This run uses the ASAP7 PDK with modified .lib files. The gates' delay, capacitance and power values were changed, so the results differ from those of the original ASAP7. The other PDK files (.lef, .gds, wire RC) are unchanged.

==> config.mk <==
export PLATFORM = asap7
export DESIGN_NAME = lzrw1_decomp_sequencer_flat
export DESIGN_NICKNAME = d
export VERILOG_FILES = /design/src/rtl/lzrw1_pkg.sv /design/src/rtl/lzrw1_decomp_sequencer_if.sv /design/src/rtl/lzrw1_seq_stats.sv /design/src/rtl/lzrw1_decomp_sequencer.sv /design/src/flat_wrapper.sv
export SDC_FILE = /design/constraint.sdc
export NUM_CORES = 1
export LEC_CHECK = 0
export BUFFER_PORTS_ARGS = -buffer_cell BUFx2_ASAP7_75t_R
export CORE_MARGIN = 2
export CORE_UTILIZATION = 55
export CORNER = TC
export CTS_BUF_LIST = BUFx16f_ASAP7_75t_R
export CTS_CLUSTER_SIZE = 30
export DETAILED_ROUTE_END_ITERATION = 8
export PLACE_DENSITY = 0.81
export RECOVER_POWER = 50
export REMOVE_ABC_BUFFERS = 1
export SYNTH_ARGS = -nofsm -noshare
export SYNTH_HDL_FRONTEND = slang
export SYNTH_SLANG_ARGS = --single-unit
export TC_NLDM_LIB_FILES = /design/modified/asap7sc7p5t_AO_RVT_TT_nldm_211120.lib /design/modified/asap7sc7p5t_INVBUF_RVT_TT_nldm_220122.lib /design/modified/asap7sc7p5t_OA_RVT_TT_nldm_211120.lib /design/modified/asap7sc7p5t_SIMPLE_RVT_TT_nldm_211120.lib /design/modified/asap7sc7p5t_SEQ_RVT_TT_nldm_220123.lib
==> constraint.sdc <==
# times in ps, capacitances in fF
create_clock -name clock -period 400 [get_ports clock]
set_clock_uncertainty 10 [all_clocks]
set_input_delay 20 -clock clock [delete_from_list [all_inputs] [get_ports clock]]
set_output_delay 20 -clock clock [all_outputs]
set_load 2 [all_outputs]
==> src/rtl/lzrw1_pkg.sv <==
// Shared LZRW1 types: compressed item layout, stream word union,
// sequencer state encoding and the default control-word group size.
package lzrw1_pkg;

    localparam int LZRW1_GROUP_SIZE = 16;

    typedef struct packed {
        logic [3:0]  length;
        logic [11:0] offset;
    } compressed_t;

    typedef struct packed {
        logic [7:0] pad;
        logic [7:0] literal;
    } literal_t;

    typedef union packed {
        compressed_t copy;
        literal_t    lit;
        logic [15:0] raw;
    } data_in_t;

    typedef enum logic [1:0] {
        S_CTRL  = 2'd0,
        S_ITEM  = 2'd1,
        S_ISSUE = 2'd2
    } seq_state_t;

    // A copy with zero length or zero offset would corrupt the history buffer.
    function automatic logic is_malformed_copy(input compressed_t c);
        return (c.length == 4'd0) || (c.offset == 12'd0);
    endfunction

endpackage

==> src/rtl/lzrw1_decomp_sequencer_if.sv <==
// Stream-side and decompressor-side handshake bundle for the LZRW1 sequencer.
// master = environment (input FIFO + decompressor core), slave = sequencer.
interface lzrw1_decomp_sequencer_if;
    import lzrw1_pkg::*;

    data_in_t in_word;
    logic     in_valid;
    logic     in_last;
    logic     in_ready;
    data_in_t dec_data;
    logic     dec_control_word;
    logic     dec_data_valid;
    logic     dec_busy;

    modport master (
        output in_word, in_valid, in_last, dec_busy,
        input  in_ready, dec_data, dec_control_word, dec_data_valid
    );

    modport slave (
        input  in_word, in_valid, in_last, dec_busy,
        output in_ready, dec_data, dec_control_word, dec_data_valid
    );

endinterface

==> src/rtl/lzrw1_seq_stats.sv <==
// Saturating issue/drop counters for the LZRW1 sequencer.
// Only instantiated when LZRW1_SEQ_STATS_EN is defined.
module lzrw1_seq_stats
    import lzrw1_pkg::*;
#(
    parameter int STAT_WIDTH = 32
) (
    input  logic                  clock,
    input  logic                  reset,
    input  logic                  lit_issue,
    input  logic                  copy_issue,
    input  logic                  drop,
    output logic [STAT_WIDTH-1:0] lit_count,
    output logic [STAT_WIDTH-1:0] copy_count,
    output logic [STAT_WIDTH-1:0] drop_count
);

    function automatic logic [STAT_WIDTH-1:0] sat_inc(input logic [STAT_WIDTH-1:0] v);
        return (&v) ? v : v + STAT_WIDTH'(1);
    endfunction

    // Count events, holding each counter at all-ones once it gets there.
    always_ff @(posedge clock or posedge reset) begin
        if (reset) begin
            lit_count  <= '0;
            copy_count <= '0;
            drop_count <= '0;
        end else begin
            if (lit_issue)  lit_count  <= sat_inc(lit_count);
            if (copy_issue) copy_count <= sat_inc(copy_count);
            if (drop)       drop_count <= sat_inc(drop_count);
        end
    end

endmodule

==> src/rtl/lzrw1_decomp_sequencer.sv <==
// LZRW1 decompressor front-end: splits the compressed stream into control
// words and items, drops malformed copies, and issues one item at a time
// to the decompressor core while honouring its busy signal.
// Optional statistics counters: define LZRW1_SEQ_STATS_EN.
module lzrw1_decomp_sequencer
    import lzrw1_pkg::*;
#(
    parameter int GROUP_SIZE = LZRW1_GROUP_SIZE,
    parameter int STAT_WIDTH = 32
) (
    input  logic clock,
    input  logic reset,
    lzrw1_decomp_sequencer_if.slave bus,
    output logic block_done,
    output logic bad_item,
    output logic err_sticky,
    output logic idle
`ifdef LZRW1_SEQ_STATS_EN
    ,
    output logic [STAT_WIDTH-1:0] lit_count,
    output logic [STAT_WIDTH-1:0] copy_count,
    output logic [STAT_WIDTH-1:0] drop_count
`endif
);

    localparam int IDX_W = (GROUP_SIZE > 1) ? $clog2(GROUP_SIZE) : 1;
    localparam logic [IDX_W-1:0] LAST_IDX = IDX_W'(GROUP_SIZE - 1);

    if (GROUP_SIZE < 1 || GROUP_SIZE > 16 || STAT_WIDTH < 1) begin : g_param_check
        $error("lzrw1_decomp_sequencer: GROUP_SIZE must be 1..16 and STAT_WIDTH >= 1");
    end

    seq_state_t       state, state_next;
    logic [15:0]      ctrl_reg;
    logic [IDX_W-1:0] bit_idx, idx_next;
    data_in_t         item_reg;
    logic             kind_reg;
    logic             last_reg;

    logic ready;
    logic issue;
    logic load_ctrl;
    logic load_item;
    logic item_kind;
    logic do_advance;
    logic adv_last;

    assign item_kind = ctrl_reg[bit_idx];

    // State and group position register.
    always_ff @(posedge clock or posedge reset) begin
        if (reset) begin
            state   <= S_CTRL;
            bit_idx <= '0;
        end else begin
            state   <= state_next;
            bit_idx <= idx_next;
        end
    end

    // Capture control words and items as they are accepted.
    always_ff @(posedge clock or posedge reset) begin
        if (reset) begin
            ctrl_reg <= '0;
            item_reg <= '0;
            kind_reg <= 1'b0;
            last_reg <= 1'b0;
        end else begin
            if (load_ctrl) ctrl_reg <= bus.in_word.raw;
            if (load_item) begin
                item_reg <= bus.in_word;
                kind_reg <= item_kind;
                last_reg <= bus.in_last;
            end
        end
    end

    // Malformed-copy flag stays set until reset.
    always_ff @(posedge clock or posedge reset) begin
        if (reset)         err_sticky <= 1'b0;
        else if (bad_item) err_sticky <= 1'b1;
    end

    // Next state, handshake and pulse generation; a drop and an issue both
    // finish the current item through the same advance logic.
    always_comb begin
        state_next = state;
        idx_next   = bit_idx;
        ready      = 1'b0;
        issue      = 1'b0;
        load_ctrl  = 1'b0;
        load_item  = 1'b0;
        block_done = 1'b0;
        bad_item   = 1'b0;
        do_advance = 1'b0;
        adv_last   = 1'b0;

        unique case (state)
            S_CTRL: begin
                ready = 1'b1;
                if (bus.in_valid) begin
                    load_ctrl = 1'b1;
                    idx_next  = '0;
                    if (bus.in_last) block_done = 1'b1;
                    else             state_next = S_ITEM;
                end
            end
            S_ITEM: begin
                ready = 1'b1;
                if (bus.in_valid) begin
                    load_item = 1'b1;
                    if (item_kind && is_malformed_copy(bus.in_word.copy)) begin
                        bad_item   = 1'b1;
                        do_advance = 1'b1;
                        adv_last   = bus.in_last;
                    end else begin
                        state_next = S_ISSUE;
                    end
                end
            end
            S_ISSUE: begin
                issue = !bus.dec_busy;
                if (!bus.dec_busy) begin
                    do_advance = 1'b1;
                    adv_last   = last_reg;
                end
            end
            default: state_next = S_CTRL;
        endcase

        if (do_advance) begin
            if (adv_last) begin
                block_done = 1'b1;
                state_next = S_CTRL;
            end else if (bit_idx == LAST_IDX) begin
                state_next = S_CTRL;
            end else begin
                idx_next   = bit_idx + IDX_W'(1);
                state_next = S_ITEM;
            end
        end
    end

    assign bus.in_ready         = ready;
    assign bus.dec_data         = item_reg;
    assign bus.dec_control_word = kind_reg;
    assign bus.dec_data_valid   = issue;
    assign idle                 = (state == S_CTRL);

`ifdef LZRW1_SEQ_STATS_EN
    lzrw1_seq_stats #(
        .STAT_WIDTH (STAT_WIDTH)
    ) u_stats (
        .clock      (clock),
        .reset      (reset),
        .lit_issue  (issue && !kind_reg),
        .copy_issue (issue && kind_reg),
        .drop       (bad_item),
        .lit_count  (lit_count),
        .copy_count (copy_count),
        .drop_count (drop_count)
    );
`endif

endmodule

==> src/flat_wrapper.sv <==
// flat-port wrapper written by rule: the top's interface ports become plain ports
module lzrw1_decomp_sequencer_flat import lzrw1_pkg::*;
#(
    parameter int GROUP_SIZE = LZRW1_GROUP_SIZE,
    parameter int STAT_WIDTH = 32
)
  (clock, reset, block_done, bad_item, err_sticky, idle, bus_in_word, bus_in_valid, bus_in_last, bus_dec_busy, bus_in_ready, bus_dec_data, bus_dec_control_word, bus_dec_data_valid);
  lzrw1_decomp_sequencer_if bus_i ();
  input  logic clock;
  input  logic reset;
  output logic block_done;
  output logic bad_item;
  output logic err_sticky;
  output logic idle;
  input wire logic [$bits(bus_i.in_word)-1:0] bus_in_word;
  input wire logic [$bits(bus_i.in_valid)-1:0] bus_in_valid;
  input wire logic [$bits(bus_i.in_last)-1:0] bus_in_last;
  input wire logic [$bits(bus_i.dec_busy)-1:0] bus_dec_busy;
  output wire logic [$bits(bus_i.in_ready)-1:0] bus_in_ready;
  output wire logic [$bits(bus_i.dec_data)-1:0] bus_dec_data;
  output wire logic [$bits(bus_i.dec_control_word)-1:0] bus_dec_control_word;
  output wire logic [$bits(bus_i.dec_data_valid)-1:0] bus_dec_data_valid;
  assign bus_i.in_word = bus_in_word;
  assign bus_i.in_valid = bus_in_valid;
  assign bus_i.in_last = bus_in_last;
  assign bus_i.dec_busy = bus_dec_busy;
  assign bus_in_ready = bus_i.in_ready;
  assign bus_dec_data = bus_i.dec_data;
  assign bus_dec_control_word = bus_i.dec_control_word;
  assign bus_dec_data_valid = bus_i.dec_data_valid;
  lzrw1_decomp_sequencer #(.GROUP_SIZE(GROUP_SIZE), .STAT_WIDTH(STAT_WIDTH)) u_core (.clock(clock), .reset(reset), .bus(bus_i), .block_done(block_done), .bad_item(bad_item), .err_sticky(err_sticky), .idle(idle));
endmodule
==> asap7_excerpts/config.mk <==
# Some lines of asap7/config.mk
# The design's config.mk overrides what is set with ?=.
export DONT_USE_CELLS          = *x1p*_ASAP7* *xp*_ASAP7*
export DONT_USE_CELLS          += SDF* ICG*
export IO_PLACER_H             ?= M4
export IO_PLACER_V             ?= M5
export MIN_ROUTING_LAYER       ?= M2
export MIN_CLK_ROUTING_LAYER   ?= M4
export MAX_ROUTING_LAYER       ?= M7
==> asap7_excerpts/tech.lef <==
# Some lines of asap7/lef/asap7_tech_1x_201209.lef
LAYER M2
  TYPE ROUTING ;
  DIRECTION HORIZONTAL ;
  WIDTH 0.018 ;
  PITCH 0.045 0.036 ;
END M2
LAYER M3
  TYPE ROUTING ;
  DIRECTION VERTICAL ;
  PITCH 0.036 ;
  WIDTH 0.018 ;
END M3
LAYER M4
  TYPE ROUTING ;
  DIRECTION HORIZONTAL ;
  PITCH 0.048 ;
  WIDTH 0.024 ;
END M4
LAYER M5
  TYPE ROUTING ;
  DIRECTION VERTICAL ;
  PITCH 0.048 ;
  WIDTH 0.024 ;
END M5
LAYER M6
  TYPE ROUTING ;
  DIRECTION HORIZONTAL ;
  PITCH 0.064 ;
  WIDTH 0.032 ;
END M6
LAYER M7
  TYPE ROUTING ;
  DIRECTION VERTICAL ;
  PITCH 0.064 ;
  WIDTH 0.032 ;
  TYPE ROUTING ;
  DIRECTION VERTICAL ;
END M7
# Some lines of asap7/lef/asap7sc7p5t_28_R_1x_220121a.lef
SITE asap7sc7p5t
  CLASS CORE ;
  SIZE 0.054 BY 0.270 ;
END asap7sc7p5t
==> asap7_excerpts/setRC.tcl <==
# Some lines of asap7/setRC.tcl
# kohm/um and fF/um, for estimates until the routed wires are extracted.
set_layer_rc -layer M2 -resistance 4.62311E-02 -capacitance 1.84542E-01
set_layer_rc -layer M3 -resistance 3.63251E-02 -capacitance 1.53955E-01
set_layer_rc -layer M4 -resistance 2.03083E-02 -capacitance 1.89434E-01
set_layer_rc -layer M5 -resistance 1.93005E-02 -capacitance 1.71593E-01
set_layer_rc -layer M6 -resistance 1.18619E-02 -capacitance 1.76146E-01
set_layer_rc -layer M7 -resistance 1.25311E-02 -capacitance 1.47030E-01
set_wire_rc -signal -resistance 3.23151E-02 -capacitance 1.73323E-01
set_wire_rc -clock -resistance 5.13971E-02 -capacitance 1.44549E-01
==> asap7_excerpts/modified/cells.lib <==
/* modified .lib: these are not the original PDK's values */
/* An excerpt, not the whole library; the values are the modified ones that the flow read. Cells:
   for some kinds of gate, the type with the most instances after synthesis (run 1). Some cells of
   the worst setup path after layout (run 1) are included. Some of that path's arcs have their delay
   table, with only the index points near the path's slews and loads. Where several tables fit an
   arc's edges, the slowest sets its delay; tables that set no delay on this path are left out.
   Further tables are examples, with their first few index points only. All files have the units and
   conditions of the first. Other cells, attributes and tables are omitted. */
/* /design/modified/asap7sc7p5t_AO_RVT_TT_nldm_211120.lib (modified) */
library (asap7sc7p5t_AO_RVT_TT_nldm_211120) {
  delay_model : table_lookup;
  capacitive_load_unit (1,ff);
  leakage_power_unit : "1pW";
  time_unit : "1ps";
  voltage_unit : "1V";
  nom_voltage : 0.7;
  lu_table_template (delay_template_7x7_x1) {
    variable_1 : input_net_transition;
    variable_2 : total_output_net_capacitance;
  }
  cell (AO21x1_ASAP7_75t_R) {
    area : 0.08748;
    leakage_power () {
      value : 82.5064;
    }
    pin (Y) {
      direction : output;
      function : "(A1 * A2) + (B)";
    }
    pin (A1) {
      direction : input;
      capacitance : 0.517103;
      rise_capacitance : 0.517103;
      fall_capacitance : 0.509155;
    }
    pin (A2) {
      direction : input;
      capacitance : 0.530119;
      rise_capacitance : 0.530119;
      fall_capacitance : 0.529737;
    }
    pin (B) {
      direction : input;
      capacitance : 0.530785;
      rise_capacitance : 0.524994;
      fall_capacitance : 0.530785;
    }
  }
  cell (AO32x1_ASAP7_75t_R) {
    area : 0.11664;
    pin (Y) {
      direction : output;
      function : "(A1 * A2 * A3) + (B1 * B2)";
      timing () {
        related_pin : "A3";
        timing_sense : positive_unate;
        timing_type : combinational;
        when : "(A1 * A2 * B1 * !B2)";
        cell_fall (delay_template_7x7_x1) {
          index_1 ("10, 20");
          index_2 ("2.88, 5.76, 11.52");
          values ( \
            "25.8719, 32.3422, 44.527", \
            "27.5962, 34.0632, 46.2602" \
          );
        }
      }
    }
    pin (A1) {
      direction : input;
      capacitance : 0.467231;
      rise_capacitance : 0.463615;
      fall_capacitance : 0.467231;
    }
    pin (A2) {
      direction : input;
      capacitance : 0.387691;
      rise_capacitance : 0.387691;
      fall_capacitance : 0.384259;
    }
    pin (A3) {
      direction : input;
      capacitance : 0.432754;
      rise_capacitance : 0.432754;
      fall_capacitance : 0.428777;
    }
    pin (B1) {
      direction : input;
      capacitance : 0.412037;
      rise_capacitance : 0.412037;
      fall_capacitance : 0.412024;
    }
    pin (B2) {
      direction : input;
      capacitance : 0.373054;
      rise_capacitance : 0.373054;
      fall_capacitance : 0.367791;
    }
  }
}
/* /design/modified/asap7sc7p5t_INVBUF_RVT_TT_nldm_220122.lib (modified) */
library (asap7sc7p5t_INVBUF_RVT_TT_nldm_211120) {
  lu_table_template (delay_template_7x7_x1) {
    variable_1 : input_net_transition;
    variable_2 : total_output_net_capacitance;
  }
  cell (BUFx2_ASAP7_75t_R) {
    area : 0.0729;
    leakage_power () {
      value : 65.4845;
    }
    pin (Y) {
      direction : output;
      function : "A";
      timing () {
        related_pin : "A";
        timing_sense : positive_unate;
        timing_type : combinational;
        cell_rise (delay_template_7x7_x1) {
          index_1 ("5, 10, 20");
          index_2 ("1.44, 2.88, 5.76");
          values ( \
            "19.8814, 23.7739, 30.7881", \
            "21.9683, 25.779, 32.9218", \
            "25.7609, 29.5974, 36.5807" \
          );
        }
      }
    }
    pin (A) {
      direction : input;
      capacitance : 0.523593;
      rise_capacitance : 0.523593;
      fall_capacitance : 0.523545;
    }
  }
  cell (INVx1_ASAP7_75t_R) {
    area : 0.04374;
    leakage_power () {
      value : 31.2069;
    }
    pin (Y) {
      direction : output;
      function : "!A";
      timing () {
        related_pin : "A";
        timing_sense : negative_unate;
        timing_type : combinational;
        cell_fall (delay_template_7x7_x1) {
          index_1 ("40, 80, 160, 320");
          index_2 ("2.88, 5.76");
          values ( \
            "22.6165, 32.2451", \
            "30.5409, 43.3711", \
            "40.8163, 58.63", \
            "53.8983, 78.502" \
          );
        }
      }
    }
    pin (A) {
      direction : input;
      capacitance : 0.632327;
      rise_capacitance : 0.632327;
      fall_capacitance : 0.63204;
    }
  }
}
/* /design/modified/asap7sc7p5t_OA_RVT_TT_nldm_211120.lib (modified) */
library (asap7sc7p5t_OA_RVT_TT_nldm_211120) {
  lu_table_template (delay_template_7x7_x1) {
    variable_1 : input_net_transition;
    variable_2 : total_output_net_capacitance;
  }
  power_lut_template (power_template_7x7_x1) {
    variable_1 : input_transition_time;
    variable_2 : total_output_net_capacitance;
  }
  cell (OA21x2_ASAP7_75t_R) {
    area : 0.10206;
    leakage_power () {
      value : 129.81;
    }
    pin (Y) {
      direction : output;
      function : "(A1 * B) + (A2 * B)";
      timing () {
        related_pin : "A1";
        timing_sense : positive_unate;
        timing_type : combinational;
        cell_rise (delay_template_7x7_x1) {
          index_1 ("5, 10, 20");
          index_2 ("1.44, 2.88, 5.76");
          values ( \
            "19.7728, 23.2299, 29.2303", \
            "21.1985, 24.6533, 30.6463", \
            "24.3016, 27.704, 33.7075" \
          );
        }
      }
      internal_power () {
        related_pin : "B";
        when : "(!A1 * A2)";
        rise_power (power_template_7x7_x1) {
          index_1 ("5, 10, 20");
          index_2 ("1.44, 2.88");
          values ( \
            "0.109844, 0.115153", \
            "0.107503, 0.112651", \
            "0.104856, 0.10724" \
          );
        }
      }
    }
    pin (A1) {
      direction : input;
      capacitance : 0.64898;
      rise_capacitance : 0.64016;
      fall_capacitance : 0.64898;
    }
    pin (A2) {
      direction : input;
      capacitance : 0.684322;
      rise_capacitance : 0.683191;
      fall_capacitance : 0.684322;
    }
    pin (B) {
      direction : input;
      capacitance : 0.670005;
      rise_capacitance : 0.670005;
      fall_capacitance : 0.66118;
    }
  }
}
/* /design/modified/asap7sc7p5t_SIMPLE_RVT_TT_nldm_211120.lib (modified) */
library (asap7sc7p5t_SIMPLE_RVT_TT_nldm_211120) {
  lu_table_template (delay_template_7x7_x1) {
    variable_1 : input_net_transition;
    variable_2 : total_output_net_capacitance;
  }
  power_lut_template (power_template_7x7_x1) {
    variable_1 : input_transition_time;
    variable_2 : total_output_net_capacitance;
  }
  cell (AND2x2_ASAP7_75t_R) {
    area : 0.08748;
    leakage_power () {
      value : 83.8802;
    }
    pin (Y) {
      direction : output;
      function : "(A * B)";
    }
    pin (A) {
      direction : input;
      capacitance : 0.434993;
      rise_capacitance : 0.434993;
      fall_capacitance : 0.423093;
    }
    pin (B) {
      direction : input;
      capacitance : 0.47369;
      rise_capacitance : 0.473422;
      fall_capacitance : 0.47369;
    }
  }
  cell (AND3x1_ASAP7_75t_R) {
    area : 0.08748;
    pin (Y) {
      direction : output;
      function : "(A * B * C)";
      timing () {
        related_pin : "C";
        timing_sense : positive_unate;
        timing_type : combinational;
        cell_fall (delay_template_7x7_x1) {
          index_1 ("40, 80");
          index_2 ("0.72, 1.44");
          values ( \
            "27.0167, 29.9258", \
            "34.8833, 37.9423" \
          );
        }
      }
    }
    pin (A) {
      direction : input;
      capacitance : 0.53078;
      rise_capacitance : 0.530192;
      fall_capacitance : 0.53078;
    }
    pin (B) {
      direction : input;
      capacitance : 0.497714;
      rise_capacitance : 0.497714;
      fall_capacitance : 0.486991;
    }
    pin (C) {
      direction : input;
      capacitance : 0.497061;
      rise_capacitance : 0.497061;
      fall_capacitance : 0.485349;
    }
  }
  cell (NAND2x1_ASAP7_75t_R) {
    area : 0.08748;
    leakage_power () {
      value : 48.3548;
    }
    pin (Y) {
      direction : output;
      function : "(!A) + (!B)";
      timing () {
        related_pin : "A";
        timing_sense : negative_unate;
        timing_type : combinational;
        cell_rise (delay_template_7x7_x1) {
          index_1 ("5, 10, 20");
          index_2 ("0.72, 1.44, 2.88");
          values ( \
            "6.74512, 8.67185, 12.4298", \
            "7.86013, 9.8501, 13.5955", \
            "10.238, 12.1904, 15.9823" \
          );
        }
      }
      internal_power () {
        related_pin : "B";
        rise_power (power_template_7x7_x1) {
          index_1 ("5, 10");
          index_2 ("0.72, 1.44, 2.88");
          values ( \
            "0.224918, 0.233865, 0.241112", \
            "0.21607, 0.22308, 0.231188" \
          );
        }
      }
    }
    pin (A) {
      direction : input;
      capacitance : 1.03969;
      rise_capacitance : 1.03969;
      fall_capacitance : 1.00167;
    }
    pin (B) {
      direction : input;
      capacitance : 1.03985;
      rise_capacitance : 1.03829;
      fall_capacitance : 1.03985;
    }
  }
  cell (NOR2x1_ASAP7_75t_R) {
    area : 0.08748;
    leakage_power () {
      value : 59.9058;
    }
    pin (Y) {
      direction : output;
      function : "(!A * !B)";
      timing () {
        related_pin : "A";
        timing_sense : negative_unate;
        timing_type : combinational;
        cell_rise (delay_template_7x7_x1) {
          index_1 ("5, 10, 20");
          index_2 ("0.72, 1.44");
          values ( \
            "6.07748, 7.91469", \
            "7.06208, 8.91379", \
            "8.62534, 10.6858" \
          );
        }
      }
    }
    pin (A) {
      direction : input;
      capacitance : 0.901224;
      rise_capacitance : 0.867369;
      fall_capacitance : 0.901224;
    }
    pin (B) {
      direction : input;
      capacitance : 0.915462;
      rise_capacitance : 0.915462;
      fall_capacitance : 0.913239;
    }
  }
  cell (OR2x2_ASAP7_75t_R) {
    area : 0.08748;
    pin (Y) {
      direction : output;
      function : "(A) + (B)";
      timing () {
        related_pin : "A";
        timing_sense : positive_unate;
        timing_type : combinational;
        cell_fall (delay_template_7x7_x1) {
          index_1 ("20, 40");
          index_2 ("1.44, 2.88");
          values ( \
            "23.7244, 26.7047", \
            "27.7677, 30.7731" \
          );
        }
      }
    }
    pin (A) {
      direction : input;
      capacitance : 0.400306;
      rise_capacitance : 0.391412;
      fall_capacitance : 0.400306;
    }
    pin (B) {
      direction : input;
      capacitance : 0.411404;
      rise_capacitance : 0.411404;
      fall_capacitance : 0.410452;
    }
  }
  cell (OR4x1_ASAP7_75t_R) {
    area : 0.10206;
    leakage_power () {
      value : 61.2906;
    }
    pin (Y) {
      direction : output;
      function : "(A) + (B) + (C) + (D)";
    }
    pin (A) {
      direction : input;
      capacitance : 0.470978;
      rise_capacitance : 0.470978;
      fall_capacitance : 0.468073;
    }
    pin (B) {
      direction : input;
      capacitance : 0.435965;
      rise_capacitance : 0.427448;
      fall_capacitance : 0.435965;
    }
    pin (C) {
      direction : input;
      capacitance : 0.432744;
      rise_capacitance : 0.424253;
      fall_capacitance : 0.432744;
    }
    pin (D) {
      direction : input;
      capacitance : 0.448113;
      rise_capacitance : 0.438286;
      fall_capacitance : 0.448113;
    }
  }
  cell (TIEHIx1_ASAP7_75t_R) {
    area : 0.04374;
    leakage_power () {
      value : 0.648856;
    }
    pin (H) {
      direction : output;
      function : "1";
    }
  }
  cell (XOR2x2_ASAP7_75t_R) {
    area : 0.16038;
    leakage_power () {
      value : 112.469;
    }
    pin (Y) {
      direction : output;
      function : "(A * !B) + (!A * B)";
      timing () {
        related_pin : "A";
        timing_sense : positive_unate;
        timing_type : combinational;
        when : "!B";
        cell_rise (delay_template_7x7_x1) {
          index_1 ("5, 10");
          index_2 ("1.44, 2.88");
          values ( \
            "22.1734, 25.9339", \
            "23.3346, 27.0925" \
          );
        }
      }
    }
    pin (A) {
      direction : input;
      capacitance : 0.874795;
      rise_capacitance : 0.79719;
      fall_capacitance : 0.874795;
    }
    pin (B) {
      direction : input;
      capacitance : 0.923429;
      rise_capacitance : 0.923429;
      fall_capacitance : 0.91612;
    }
  }
}
/* /design/modified/asap7sc7p5t_SEQ_RVT_TT_nldm_220123.lib (modified) */
library (asap7sc7p5t_SEQ_RVT_TT_nldm_220123) {
  lu_table_template (delay_template_7x7) {
    variable_1 : input_net_transition;
    variable_2 : total_output_net_capacitance;
  }
  power_lut_template (passive_power_template_7x1) {
    variable_1 : input_transition_time;
  }
  cell (DFFASRHQNx1_ASAP7_75t_R) {
    area : 0.37908;
    leakage_power () {
      value : 164.476;
    }
    pin (QN) {
      direction : output;
      function : "IQN";
      timing () {
        related_pin : "CLK";
        timing_sense : non_unate;
        timing_type : rising_edge;
        cell_rise (delay_template_7x7) {
          index_1 ("5, 10, 20, 40");
          index_2 ("2.88, 5.76, 11.52, 23.04");
          values ( \
            "70.2017, 85.4374, 111.658, 161.342", \
            "72.0688, 87.3055, 113.526, 163.21", \
            "75.7014, 90.9328, 117.176, 166.69", \
            "81.7214, 96.9571, 123.174, 172.858" \
          );
        }
      }
    }
    pin (CLK) {
      direction : input;
      capacitance : 0.430496;
      rise_capacitance : 0.430496;
      fall_capacitance : 0.428819;
      internal_power () {
        when : "(!D * !RESETN * !SETN * !QN)";
        rise_power (passive_power_template_7x1) {
          index_1 ("5, 10, 20");
          values ( \
            "0.253663, 0.250903, 0.246267" \
          );
        }
      }
    }
    pin (D) {
      direction : input;
      capacitance : 0.522361;
      rise_capacitance : 0.522361;
      fall_capacitance : 0.519642;
    }
    pin (RESETN) {
      direction : input;
      capacitance : 0.688005;
      rise_capacitance : 0.688005;
      fall_capacitance : 0.685711;
    }
    pin (SETN) {
      direction : input;
      capacitance : 1.00389;
      rise_capacitance : 1.00183;
      fall_capacitance : 1.00389;
    }
    ff (IQN,IQNN) {
      clear : "!SETN";
      clocked_on : "CLK";
      next_state : "!D";
      preset : "!RESETN";
    }
  }
}
Results with the modified .lib:
-- Word-level counts from Yosys, hierarchy flattened
Index checks and enable logic that the tools add are counted.
- add/subtract/negate cells: 1
- magnitude comparators: 1
- eq/ne operators: 8
- mux-type cells: 34
- reduce and logical (&&, ||, !) cells: 8
- operator list (operator ; number):
    $mux 4 ; 5
    $mux 1 ; 19
    $logic_not 12->1 ; 1
    $mux 2 ; 6
    $ne 3x2->1 const B ; 3
    $pmux 2 s3 ; 1
    $lt 4x5->1 const B ; 1
    $reduce_and 5->1 ; 1
    $add 4x1->4 const B ; 1
    $bmux 1 s4 ; 1
    $eq 4x4->1 const B ; 1
    $logic_not 4->1 ; 1
    $pmux 1 s2 ; 2
    $ne 3x1->1 const B ; 1
    $eq 2x1->1 const B ; 1
    $eq 2x2->1 const B ; 1
    $logic_not 2->1 ; 1
    $ne 2x1->1 const B ; 1
    $reduce_or 2->1 ; 1
    $logic_and 1x1->1 ; 1
    $logic_not 1->1 ; 1
    $logic_or 1x1->1 ; 1
- register bits after elaboration: 41
- bits of input ports: 21
- output and inout bits: 23
- logic and storage cells: 59

-- Logic depth before layout (Yosys ltp)
Gate-level depths: netlist (run 1).
- depth after elaboration: 8
- depth in mapped cells: 9
- mapped depth without buffers: 6

-- Least setup slack after synthesis (run 1)
No wires, ideal clock.
- path type: register -> register
- start point: reg u_core.bit_idx[0]
- end point: reg u_core.bit_idx[0]
- setup time: 8.3 ps
- arrival time: 292.6 ps
- required time: 381.7 ps
- path slack: 89.1 ps
- stages on the path, launching flop included: 9
- path buffers: 3
- cell sequence: DFFASRHQNx1 > BUFx6f > AND3x1 > OR5x1 > AO32x1 > BUFx6f > OR5x1 > AO32x1 > BUFx6f
- cells in the longest elaborated chain, start to end: 8
- elaborated cells on any way between the ends: 16
- RTL lines (item ; line ; source):
    start: declaration ; lzrw1_decomp_sequencer.sv:35 ; logic [IDX_W-1:0] bit_idx, idx_next;
    start signal: assignment ; lzrw1_decomp_sequencer.sv:57 ; bit_idx <= idx_next;
    $bmux 1 s4 ; lzrw1_decomp_sequencer.sv:48 ; assign item_kind = ctrl_reg[bit_idx];
    $mux 1 (not written as such) ; lzrw1_decomp_sequencer.sv:48 ;
    $logic_and 1x1->1 ; lzrw1_decomp_sequencer.sv:112 ; if (item_kind && is_malformed_copy(bus.in_word.copy)) begin
    $mux 1 ; lzrw1_decomp_sequencer.sv:112 ;
    $mux 1 ; lzrw1_decomp_sequencer.sv:110 ; if (bus.in_valid) begin
    $pmux 1 s2 ; lzrw1_decomp_sequencer.sv:98 ; unique case (state)
    $mux 4 ; lzrw1_decomp_sequencer.sv:132 ; if (adv_last) begin
    $mux 4 (*) ; lzrw1_decomp_sequencer.sv:131 ; if (do_advance) begin
    named net u_core.idx_next[0] ; lzrw1_decomp_sequencer.sv:35 ;
Mark *: on every way through the listed nets, which the timed path passes. The rest lies on a longest branch. The select of a mux whose other input is x is not followed.
A chain may end at the register's enable or synchronous reset.

-- Worst setup path in the final report (run 1)
- start point: reg u_core.bit_idx[0]
- end point: out bad_item
- cells in the longest elaborated chain, start to end: 6
- RTL lines (item ; line ; source):
    $bmux 1 s4 ; lzrw1_decomp_sequencer.sv:48 ;
    $mux 1 (not written as such) ; lzrw1_decomp_sequencer.sv:48 ;
    $logic_and 1x1->1 ; lzrw1_decomp_sequencer.sv:112 ;
    $mux 1 ; lzrw1_decomp_sequencer.sv:112 ;
    $mux 1 ; lzrw1_decomp_sequencer.sv:110 ;
    $mux 1 ; lzrw1_decomp_sequencer.sv:98 ;
    end: declaration ; flat_wrapper.sv:12 ; output logic bad_item;
Every way passes these cells. The select of a mux whose other input is x is not followed.

-- The excerpt's cells in the synthesized netlist (run 1)
- instances and area (cell ; number ; area of all instances (um2)):
    DFFASRHQNx1 ; 41 ; 15.542
    NAND2x1 ; 35 ; 3.062
    OA21x2 ; 34 ; 3.470
    INVx1 ; 30 ; 1.312
    AND2x2 ; 10 ; 0.875
    AND3x1 ; 10 ; 0.875
    BUFx2 ; 10 ; 0.729
    AO21x1 ; 8 ; 0.700
    OR4x1 ; 5 ; 0.510
    AO32x1 ; 4 ; 0.467
    OR2x2 ; 4 ; 0.350
    NOR2x1 ; 3 ; 0.262
    XOR2x2 ; 1 ; 0.160
    TIEHIx1 ; 1 ; 0.044
    types not in the excerpt (9) ; 22 ; 2.639
    all cells ; 218 ; 30.997

-- Worst setup path after layout (run 1), arc by arc
Loads are pin plus wire capacitance. Wire resistance can move a delay away from a plain table lookup.
- path type: register -> output
- launch clock arrival: 46.2 ps
- arc by arc (cell ; pins ; edges ; wire delay to the input (ps) ; input transition (ps) ; fanout ; load (fF) ; cell delay (ps) ; arrival at the output (ps)):
    DFFASRHQNx1 ; CLK->QN ; rise->rise ; 0.0 ; 11.6 ; 13 ; 9.19 ; 102.7 ; 148.9
    INVx1 ; A->Y ; rise->fall ; 1.9 ; 104.0 ; 6 ; 3.44 ; 36.3 ; 187.1
    AND3x1 ; C->Y ; fall->fall ; 0.4 ; 43.4 ; 1 ; 0.44 ; 26.5 ; 214.0
    OR5x1 ; D->Y ; fall->fall ; 0.0 ; 8.9 ; 1 ; 0.55 ; 38.7 ; 252.7
    AO32x1 ; A3->Y ; fall->fall ; 0.0 ; 12.7 ; 6 ; 5.57 ; 32.0 ; 284.8
    OR2x2 ; A->Y ; fall->fall ; 0.6 ; 29.3 ; 3 ; 2.20 ; 27.1 ; 312.5
    INVx1 ; A->Y ; fall->rise ; 0.1 ; 12.3 ; 1 ; 0.65 ; 8.3 ; 320.9
    BUFx2 ; A->Y ; rise->rise ; 0.1 ; 8.9 ; 1 ; 2.16 ; 23.3 ; 344.3
- arrival time: 344.6 ps
- required time: 370.0 ps
- path slack: 25.4 ps

Results with the modified .lib:
==> flow_metrics.tcl, run 1 <==
set metrics [dict create \
    grt_pass1_wl_um 953 \
    grt_pass1_vias 2017 \
    fin_util 0.728 \
    path_class "reg -> out" \
    grtUsageTotal 0.0532 \
    crit_required_ps 370 \
    grt_busiest_layer "M2" \
    worstSkewPairLatency_ps 46 \
    whs_path_depth 4 \
    cp.arrival_ps 345 \
    reg2reg_to "u_core.bit_idx[0]" \
    drtIter0Drc 38 \
    fin_hold_ws_ps 4.47 \
    wl_um 576 \
    sw_frac_of_total 0.360 \
    routed-via-count 2184 \
    diodes 0 \
    port_buffers 43 \
    setup.worst_path.end_class "output pin" \
    maxCapViolCount 0 \
    slew_headroom 0.520 \
    tns_ps 0 \
    cts_tree "done" \
    final_antenna_net_count 0 \
    viasPerCell 5.87 \
    synth_adder_area_share 0 \
    clock_path_buffers 2 \
    layout-drive-gt1-share 0.390 \
    rrSetupSlack_ps 82 \
    drc 0 \
    area_growth_pct 27.7 \
    ys_types 23 \
    worst-slew-pin-transition_ps 154 \
    yosysWarnings 1 \
    slew_viol_final 0 \
    routedWlPerCell_um 1.55 \
    leakage_nw 16.3 \
    chipWidth_um 11.5 \
    status "completed" \
    place_hpwl_um 450 \
    overflow 0 \
    power_density_nw_per_um2 14700 \
    ys_seq_area_frac 0.501 \
    postSynthAreaPerCell_sq_um 0.142 \
    cts_max_level 2 \
    netSwitchingPower_mw 0.210 \
    grt_use_m2 0.113 \
    firstDrtPassIters 4 \
    cts_root_buf "BUFx16f" \
    use_m4 0.0240 \
    ir_drop_uv 3650 \
    final_common_cell "BUFx2" \
    yosys.area_share.simple 0.225 \
    most-common-layout-cells "63 x BUFx2, 41 x DFFASRHQNx1, 41 x TIEHIx1" \
    final_net_count 338 \
    start_util 0.571 \
    power_frac_seq 0.402 \
    min_to "u_core.state[0]" \
    clkPwrFrac 0.201 \
    hold_path_startpoint "bus_in_last" \
    gp_congestion 0.571 \
    grt_setup_unrepaired "no" \
    ff2ff_path_depth 6 \
    worstSetupStartpointType "flop" \
    timing.rr.start "u_core.bit_idx[0]" \
    numCtsBuffers 5 \
    setup_viol 0 \
    cts.sinks 41 \
    synth_area_sq_um 31.0 \
    coreArea_sq_um 54.3 \
    fp.dieH_um 11.5 \
    fin_crit_sh 0.936 \
    hold_class "in -> reg" \
    synth_compound_area_frac 0.178 \
    clkTransAtPathRegs_ps 12 \
    row_count 27 \
    m3_usage 0.102 \
    synthCells 218 \
    ys_ff_latch 41 \
    clock.fmax_mhz 2670 \
    pwr-share-comb 0.397 \
    ios 44 \
    critPathMaxFanout 13 \
    grt_max_degree 23 \
    finalHoldViolCount 0 \
    intPower_mw 0.373 \
    fin_crit_ps 375 \
    die_area_sq_um 132 \
    synth_comb_area_leader "simple AND/OR/NAND/NOR gates" \
    postCtsSetupBuffers 0 \
    synthXorXnorAreaFrac 0.00517 \
    power_mw 0.583 \
]
[power groups by stage]
stage / clock network, mW / logic (mW) / registers, mW
finish: 0.117 / 0.231 / 0.234
global route: 0.121 / 0.246 / 0.238
CTS: 0.119 / 0.233 / 0.235
detailed placement: 0 / 0.230 / 0.237
global placement: 0 / 0.227 / 0.236
floorplan: 0 / 0.178 / 0.230
[critical path: stages (launching register included)]
cell,delay [ps]
DFFASRHQNx1,103
INVx1,36
AND3x1,27
OR5x1,39
AO32x1,32
OR2x2,27
INVx1,8
BUFx2,23
[cell usage after synthesis]
cell type    number  share of area
AND3x1           10          0.028
AND4x1            1         0.0033
OA211x2           1         0.0038
NOR2x1            3         0.0085
AND2x2           10          0.028
OR4x1             5          0.016
AO32x1            4          0.015
AO21x1            8          0.023
DFFASRHQNx1      41           0.50
OR3x1             5          0.014
AO22x1            2         0.0085
OR2x2             4          0.011
OAI21x1           3          0.011
OR5x1             3          0.011
XOR2x2            1         0.0052
NOR2x2            1         0.0047
INVx1            30          0.042
OA21x2           34           0.11
BUFx6f            5          0.024
TIEHIx1           1         0.0014
BUFx2            10          0.024
AO221x1           1         0.0047
NAND2x1          35          0.099
[per-layer routing]
layer / part of all wire / wire, um
M5: 0.050 / 29
M3: 0.48 / 275
M6: 0 / 0
M4: 0.090 / 52
M7: 0 / 0
M2: 0.38 / 218
[worst max path at each step]
stage	start	slack [ps]	endpoint	cells after the start
2_1_floorplan	u_core.state[1]	67	u_core.bit_idx[0]	6
3_3_place_gp	u_core.bit_idx[0]	81	bad_item	7
3_5_place_dp	u_core.bit_idx[0]	76	bad_item	7
4_1_cts	u_core.bit_idx[0]	26	bad_item	7
5_1_grt	u_core.bit_idx[0]	14	bad_item	7
6_report	u_core.bit_idx[0]	25	bad_item	7
[cell families (layout without fill, tap and decap cells)]
kind of cell / after synthesis / after routing
flops: 41 / 41
other cells: 1 / 41
xor+xnor: 1 / 1
buf+inv: 45 / 105
compound gates: 53 / 53
simple gates: 77 / 77
[metrics by stage]
| step | cells | instance area [sq um] | setup WS [ps] |
|---|---|---|---|
| floorplan | 243 | 31.3 | 67.0 |
| global placement | 345 | 36.4 | 81.1 |
| detailed placement | 345 | 36.4 | 76.5 |
| CTS | 372 | 39.6 | 25.8 |
| global route | 372 | 39.6 | 13.7 |
| finish | 372 | 39.6 | 25.4 |
[repair_timing]
action | CTS | global route
resized for setup | 0 | 0
hold buffers | 19 | 0
endpoints found under the hold margin | 37 | 0
[layout make-up]
type	instances	area (sq um)
inverters	30	1.31
repair buffers	67	4.94
well taps	54	1.57
multi-input cells	131	12.6
tie cells	41	1.79
flip-flops and latches	41	15.5
clock inverters	3	0.160
clock buffers	5	1.60
fillers	300	14.8
Note: power is estimated with default switching activity, not from simulation.
==> run 2: changes to the inputs <==
- REMOVE_ABC_BUFFERS: 1 -> unset
- SLEW_MARGIN: unset -> 20
- clock period: 400 -> 430 ps (I/O delays scaled with it)
Results with the modified .lib:
==> flow_metrics.tcl, run 2 (same netlist as run 1, synthesis figures left out) <==
set metrics [dict create \
    viasPerCell 6.27 \
    final_common_cell "BUFx2" \
    cts_tree "done" \
    chipWidth_um 11.5 \
    drc 0 \
    crit_required_ps 399 \
    firstDrtPassIters 3 \
    cp_cell_sequence "INVx1, AND3x1, OR5x1, AO32x1, OR2x2, INVx1, BUFx2" \
    grt_setup_unrepaired "no" \
    routedLengthm2_um 212 \
    tns_ps 0 \
    finalHoldViolCount 0 \
    design_area_sq_um 39.3 \
    slew_headroom 0.396 \
    numCtsBuffers 5 \
    drtIter0Drc 63 \
    place_ws_ps 103 \
    postCtsHoldBufs 18 \
    routedWlPerCell_um 1.73 \
    worstSkewPairLatency_ps 47 \
    fp.dieH_um 11.5 \
    layout-drive-gt1-share 0.389 \
    final_antenna_net_count 0 \
    setup.worst_path.end_class "output pin" \
    worst_slack_ps 45.9 \
    slew_viol_final 0 \
    grt_max_degree 42 \
    cts_max_level 2 \
    cts_root_buf "BUFx16f" \
    gp_congestion 0.532 \
    clock.fmax_mhz 2600 \
    routed-via-count 2309 \
    status "completed" \
    hold_class "in -> reg" \
    final_net_count 335 \
    cp_common_cell "INVx1" \
    leakage_nw 16.1 \
    area_growth_pct 26.8 \
    most-common-layout-cells "62 x BUFx2, 41 x DFFASRHQNx1, 41 x TIEHIx1" \
    fill_cells 306 \
    worstSetupStartpointType "flop" \
    grt_pass1_vias 2158 \
    cts.sinks 41 \
    overflow 0 \
    fin_crit_ps 384 \
    diodes 0 \
    wl_um 637 \
    fin_crit_sh 0.893 \
    post_dp_cell_area_sq_um 36.3 \
    postCtsSetupBuffers 0 \
    path_class "reg -> out" \
    power_density_nw_per_um2 13900 \
    clkTransAtPathRegs_ps 12 \
    grtUsageTotal 0.0580 \
    cts_resized 0 \
    wl_m3_um 332 \
    cp.arrival_ps 353 \
    dr_wl_m4_um 63 \
    row_count 27 \
    clock_path_buffers 2 \
    worst-slew-pin-transition_ps 193 \
    coreArea_sq_um 54.3 \
    path_delay_family "flip-flops" \
    setup_viol 0 \
    place_hpwl_um 453 \
    start_util 0.571 \
    critPathMaxFanout 13 \
    critPathMaxStageDelay_ps 105 \
    die_area_sq_um 132 \
    grt_pass1_wl_um 1020 \
    critPathSlowestCell "DFFASRHQNx1" \
    maxCapViolCount 0 \
    ios 44 \
    port_buffers 43 \
    critical_path_buf_inv_count 3 \
    ir_drop_uv 3130 \
]
==> run 2: cell count changes in the layout (fill, tap and decap cells not counted) <==
cell	change
BUFx3	-2
INVx2	+1
INVx1	-2
BUFx2	-1
==> run 2: per-layer routing <==
layer / track usage / vias to the layer above / part of all wire
M7: 0 / - / 0
M6: 0 / 0 / 0
M5: 0.0201 / 0 / 0.044
M4: 0.0252 / 41 / 0.099
M3: 0.122 / 153 / 0.52
M2: 0.115 / 1256 / 0.33
M1: - / 859 / -
==> run 2: final cells by class <==
class / count / area [sq um] / share of cell area
Inverter: 30 / 1.31 / 0.0334
Tie cell: 41 / 1.79 / 0.0456
Clock inverter: 2 / 0.131 / 0.00334
Multi-Input combinational cell: 131 / 12.6 / 0.322
Clock buffer: 5 / 1.60 / 0.0408
Tap cell: 54 / 1.57 / 0.0401
Sequential cell: 41 / 15.5 / 0.396
Timing Repair Buffer: 64 / 4.69 / 0.119
==> run 2: worst paths after layout <==
kind	from	end	slack (ps)	cells past startpoint
max in group asynchronous	reset	u_core.ctrl_reg[6]	342	3
max	u_core.bit_idx[0]	bad_item	46	7
min reg2reg	u_core.err_sticky	u_core.err_sticky	45	1
min	bus_in_last	u_core.state[0]	6	4
min in group asynchronous	reset	u_core.bus.dec_data[14]	21	3
max reg2reg	u_core.bit_idx[0]	u_core.bit_idx[0]	107	6
==> run 2: worst min-delay path: stages <==
cell     delay [ps]
BUFx2            20
OR3x1            16
OAI21x1           7
AO22x1           12
==> run 2: through the flow <==
stage / std cells / hold slack (ps) / utilization / total power [mW]
after floorplan: 258 / 17.8 / - / 0.397
after global placement: 343 / 35.7 / 0.667 / 0.429
after detailed placement: 343 / 35.2 / 0.667 / 0.433
after CTS: 368 / 4.80 / 0.724 / 0.545
after global routing: 368 / 5.69 / 0.723 / 0.562
final: 368 / 5.58 / 0.723 / 0.545
==> run 2: power by group <==
part           switching [mW]  internal, mW
clock network          0.0430        0.0673
registers              0.0429         0.176
logic                   0.114         0.102
==> run 3: changes to the inputs <==
- clock period: 430 -> 435 ps (I/O delays scaled with it)
Results with the modified .lib:
==> flow_metrics.tcl, run 3 (same netlist as run 1, synthesis figures left out) <==
set metrics [dict create \
    place_ws_ps 110 \
    drtIter0Drc 54 \
    cts_tree "done" \
    cp_cell_sequence "INVx1, AND3x1, OR5x1, AO32x1, OR2x2, INVx1, BUFx2" \
    fin_crit_ps 381 \
    power_density_nw_per_um2 13700 \
    post_dp_cell_area_sq_um 36.3 \
    netSwitchingPower_mw 0.196 \
    area_growth_pct 26.9 \
    layout-drive-gt1-share 0.384 \
    cts_resized 0 \
    leakage_nw 16.1 \
    slew_viol_final 0 \
    place_hpwl_um 441 \
    routedWlPerCell_um 1.67 \
    worstSetupStartpointType "flop" \
    worstSkewPairLatency_ps 47 \
    sw_frac_of_total 0.365 \
    cts_max_level 2 \
    cp.arrival_ps 349 \
    power_frac_seq 0.401 \
    ir_drop_uv 2940 \
    grt_pass1_wl_um 1010 \
    diodes 0 \
    row_count 27 \
    viasPerCell 6.13 \
    worst_slack_ps 54.3 \
    maxCapViolCount 0 \
    numCtsBuffers 5 \
    chipWidth_um 11.5 \
    tns_ps 0 \
    port_buffers 43 \
    path_delay_family "flip-flops" \
    critPathMaxStageDelay_ps 104 \
    hold_class "in -> reg" \
    design_area_sq_um 39.3 \
    grt_pass1_vias 2132 \
    setup_viol 0 \
    slew_headroom 0.417 \
    routed-via-count 2262 \
    clock.fmax_mhz 2630 \
    worst-slew-pin-transition_ps 186 \
    critPathSlowestCell "DFFASRHQNx1" \
    start_util 0.571 \
    overflow 0 \
    gp_congestion 0.534 \
    grtUsageTotal 0.0571 \
    coreArea_sq_um 54.3 \
    finalHoldViolCount 0 \
    ios 44 \
    cts_root_buf "BUFx16f" \
    wl_um 618 \
    firstDrtPassIters 4 \
    setup.worst_path.end_class "output pin" \
    crit_required_ps 403 \
    most-common-layout-cells "62 x BUFx2, 41 x DFFASRHQNx1, 41 x TIEHIx1" \
    final_common_cell "BUFx2" \
    final_antenna_net_count 0 \
    clkTransAtPathRegs_ps 12 \
    die_area_sq_um 132 \
    fin_crit_sh 0.875 \
    grt_max_degree 42 \
    intPower_mw 0.342 \
    fp.dieH_um 11.5 \
    final_net_count 335 \
    cts.sinks 41 \
    drc 0 \
    status "completed" \
    clock_path_buffers 2 \
    path_class "reg -> out" \
    pwr-share-comb 0.395 \
    clkPwrFrac 0.204 \
    critPathMaxFanout 13 \
    critical_path_buf_inv_count 3 \
    grt_setup_unrepaired "no" \
    cp_common_cell "INVx1" \
]
==> run 3: cell types whose count changed in the layout (fill, tap and decap cells not counted), sizes merged <==
cell  before  now
INV       32   33
==> run 3: metal layers <==
metal | vias up | track usage | wire length, um
M1 | 860 | - | -
M2 | 1229 | 0.115 | 207
M3 | 134 | 0.114 | 309
M4 | 39 | 0.0249 | 63
M5 | 0 | 0.0262 | 38
M6 | 0 | 0 | 0
M7 | - | 0 | 0
==> run 3: worst reg2reg max path, stage delays in order, from the launching register on <==
cell and delay [ps]:
DFFASRHQNx1 104, INVx1 40, AND3x1 27, OR5x1 39
AO32x1 32, OR5x1 46, AO32x1 20
==> run 3: power groups by stage <==
stage                     logic [mW]  registers, mW  clock network [mW]
final                          0.212          0.216               0.110
after global routing           0.225          0.219               0.113
after global placement         0.207          0.217                   0
after CTS                      0.214          0.216               0.110
after detailed placement       0.210          0.217                   0
after floorplan                0.183          0.210                   0
==> run 3: layout make-up <==
class | count | area, sq um
clock buffer | 5 | 1.60
clock inverter | 3 | 0.160
fill | 280 | 15.0
inverter | 30 | 1.31
multi-input combinational | 131 | 12.6
sequential | 41 | 15.5
tap | 54 | 1.57
tie | 41 | 1.79
timing repair buffer | 64 | 4.69
==> run 3: repair_timing <==
| action | CTS | global route |
|---|---|---|
| hold buffers | 18 | 0 |
| setup buffers | 0 | 0 |
| endpoints found under the hold margin | 34 | 0 |
==> run 3: final timing paths <==
kind | endpoint | start | cells after the start | slack, ps
worst max-delay path | bad_item | u_core.bit_idx[0] | 7 | 54
worst min register to register | u_core.err_sticky | u_core.err_sticky | 1 | 45
worst max register to register | u_core.bit_idx[1] | u_core.bit_idx[0] | 6 | 113
worst min-delay path | u_core.state[0] | bus_in_last | 4 | 6
min in group asynchronous | u_core.bus.dec_data[14] | reset | 3 | 23
max in group asynchronous | u_core.bus.dec_data[7] | reset | 3 | 352
==> run 3: metrics by stage <==
stage	total power, mW	utilization	hold slack [ps]	std cells
final	0.538	0.724	5.64	369
after global placement	0.424	0.667	35.9	343
after floorplan	0.392	-	18.1	258
after global routing	0.556	0.724	7.51	369
after CTS	0.539	0.724	5.00	369
after detailed placement	0.427	0.667	35.8	343
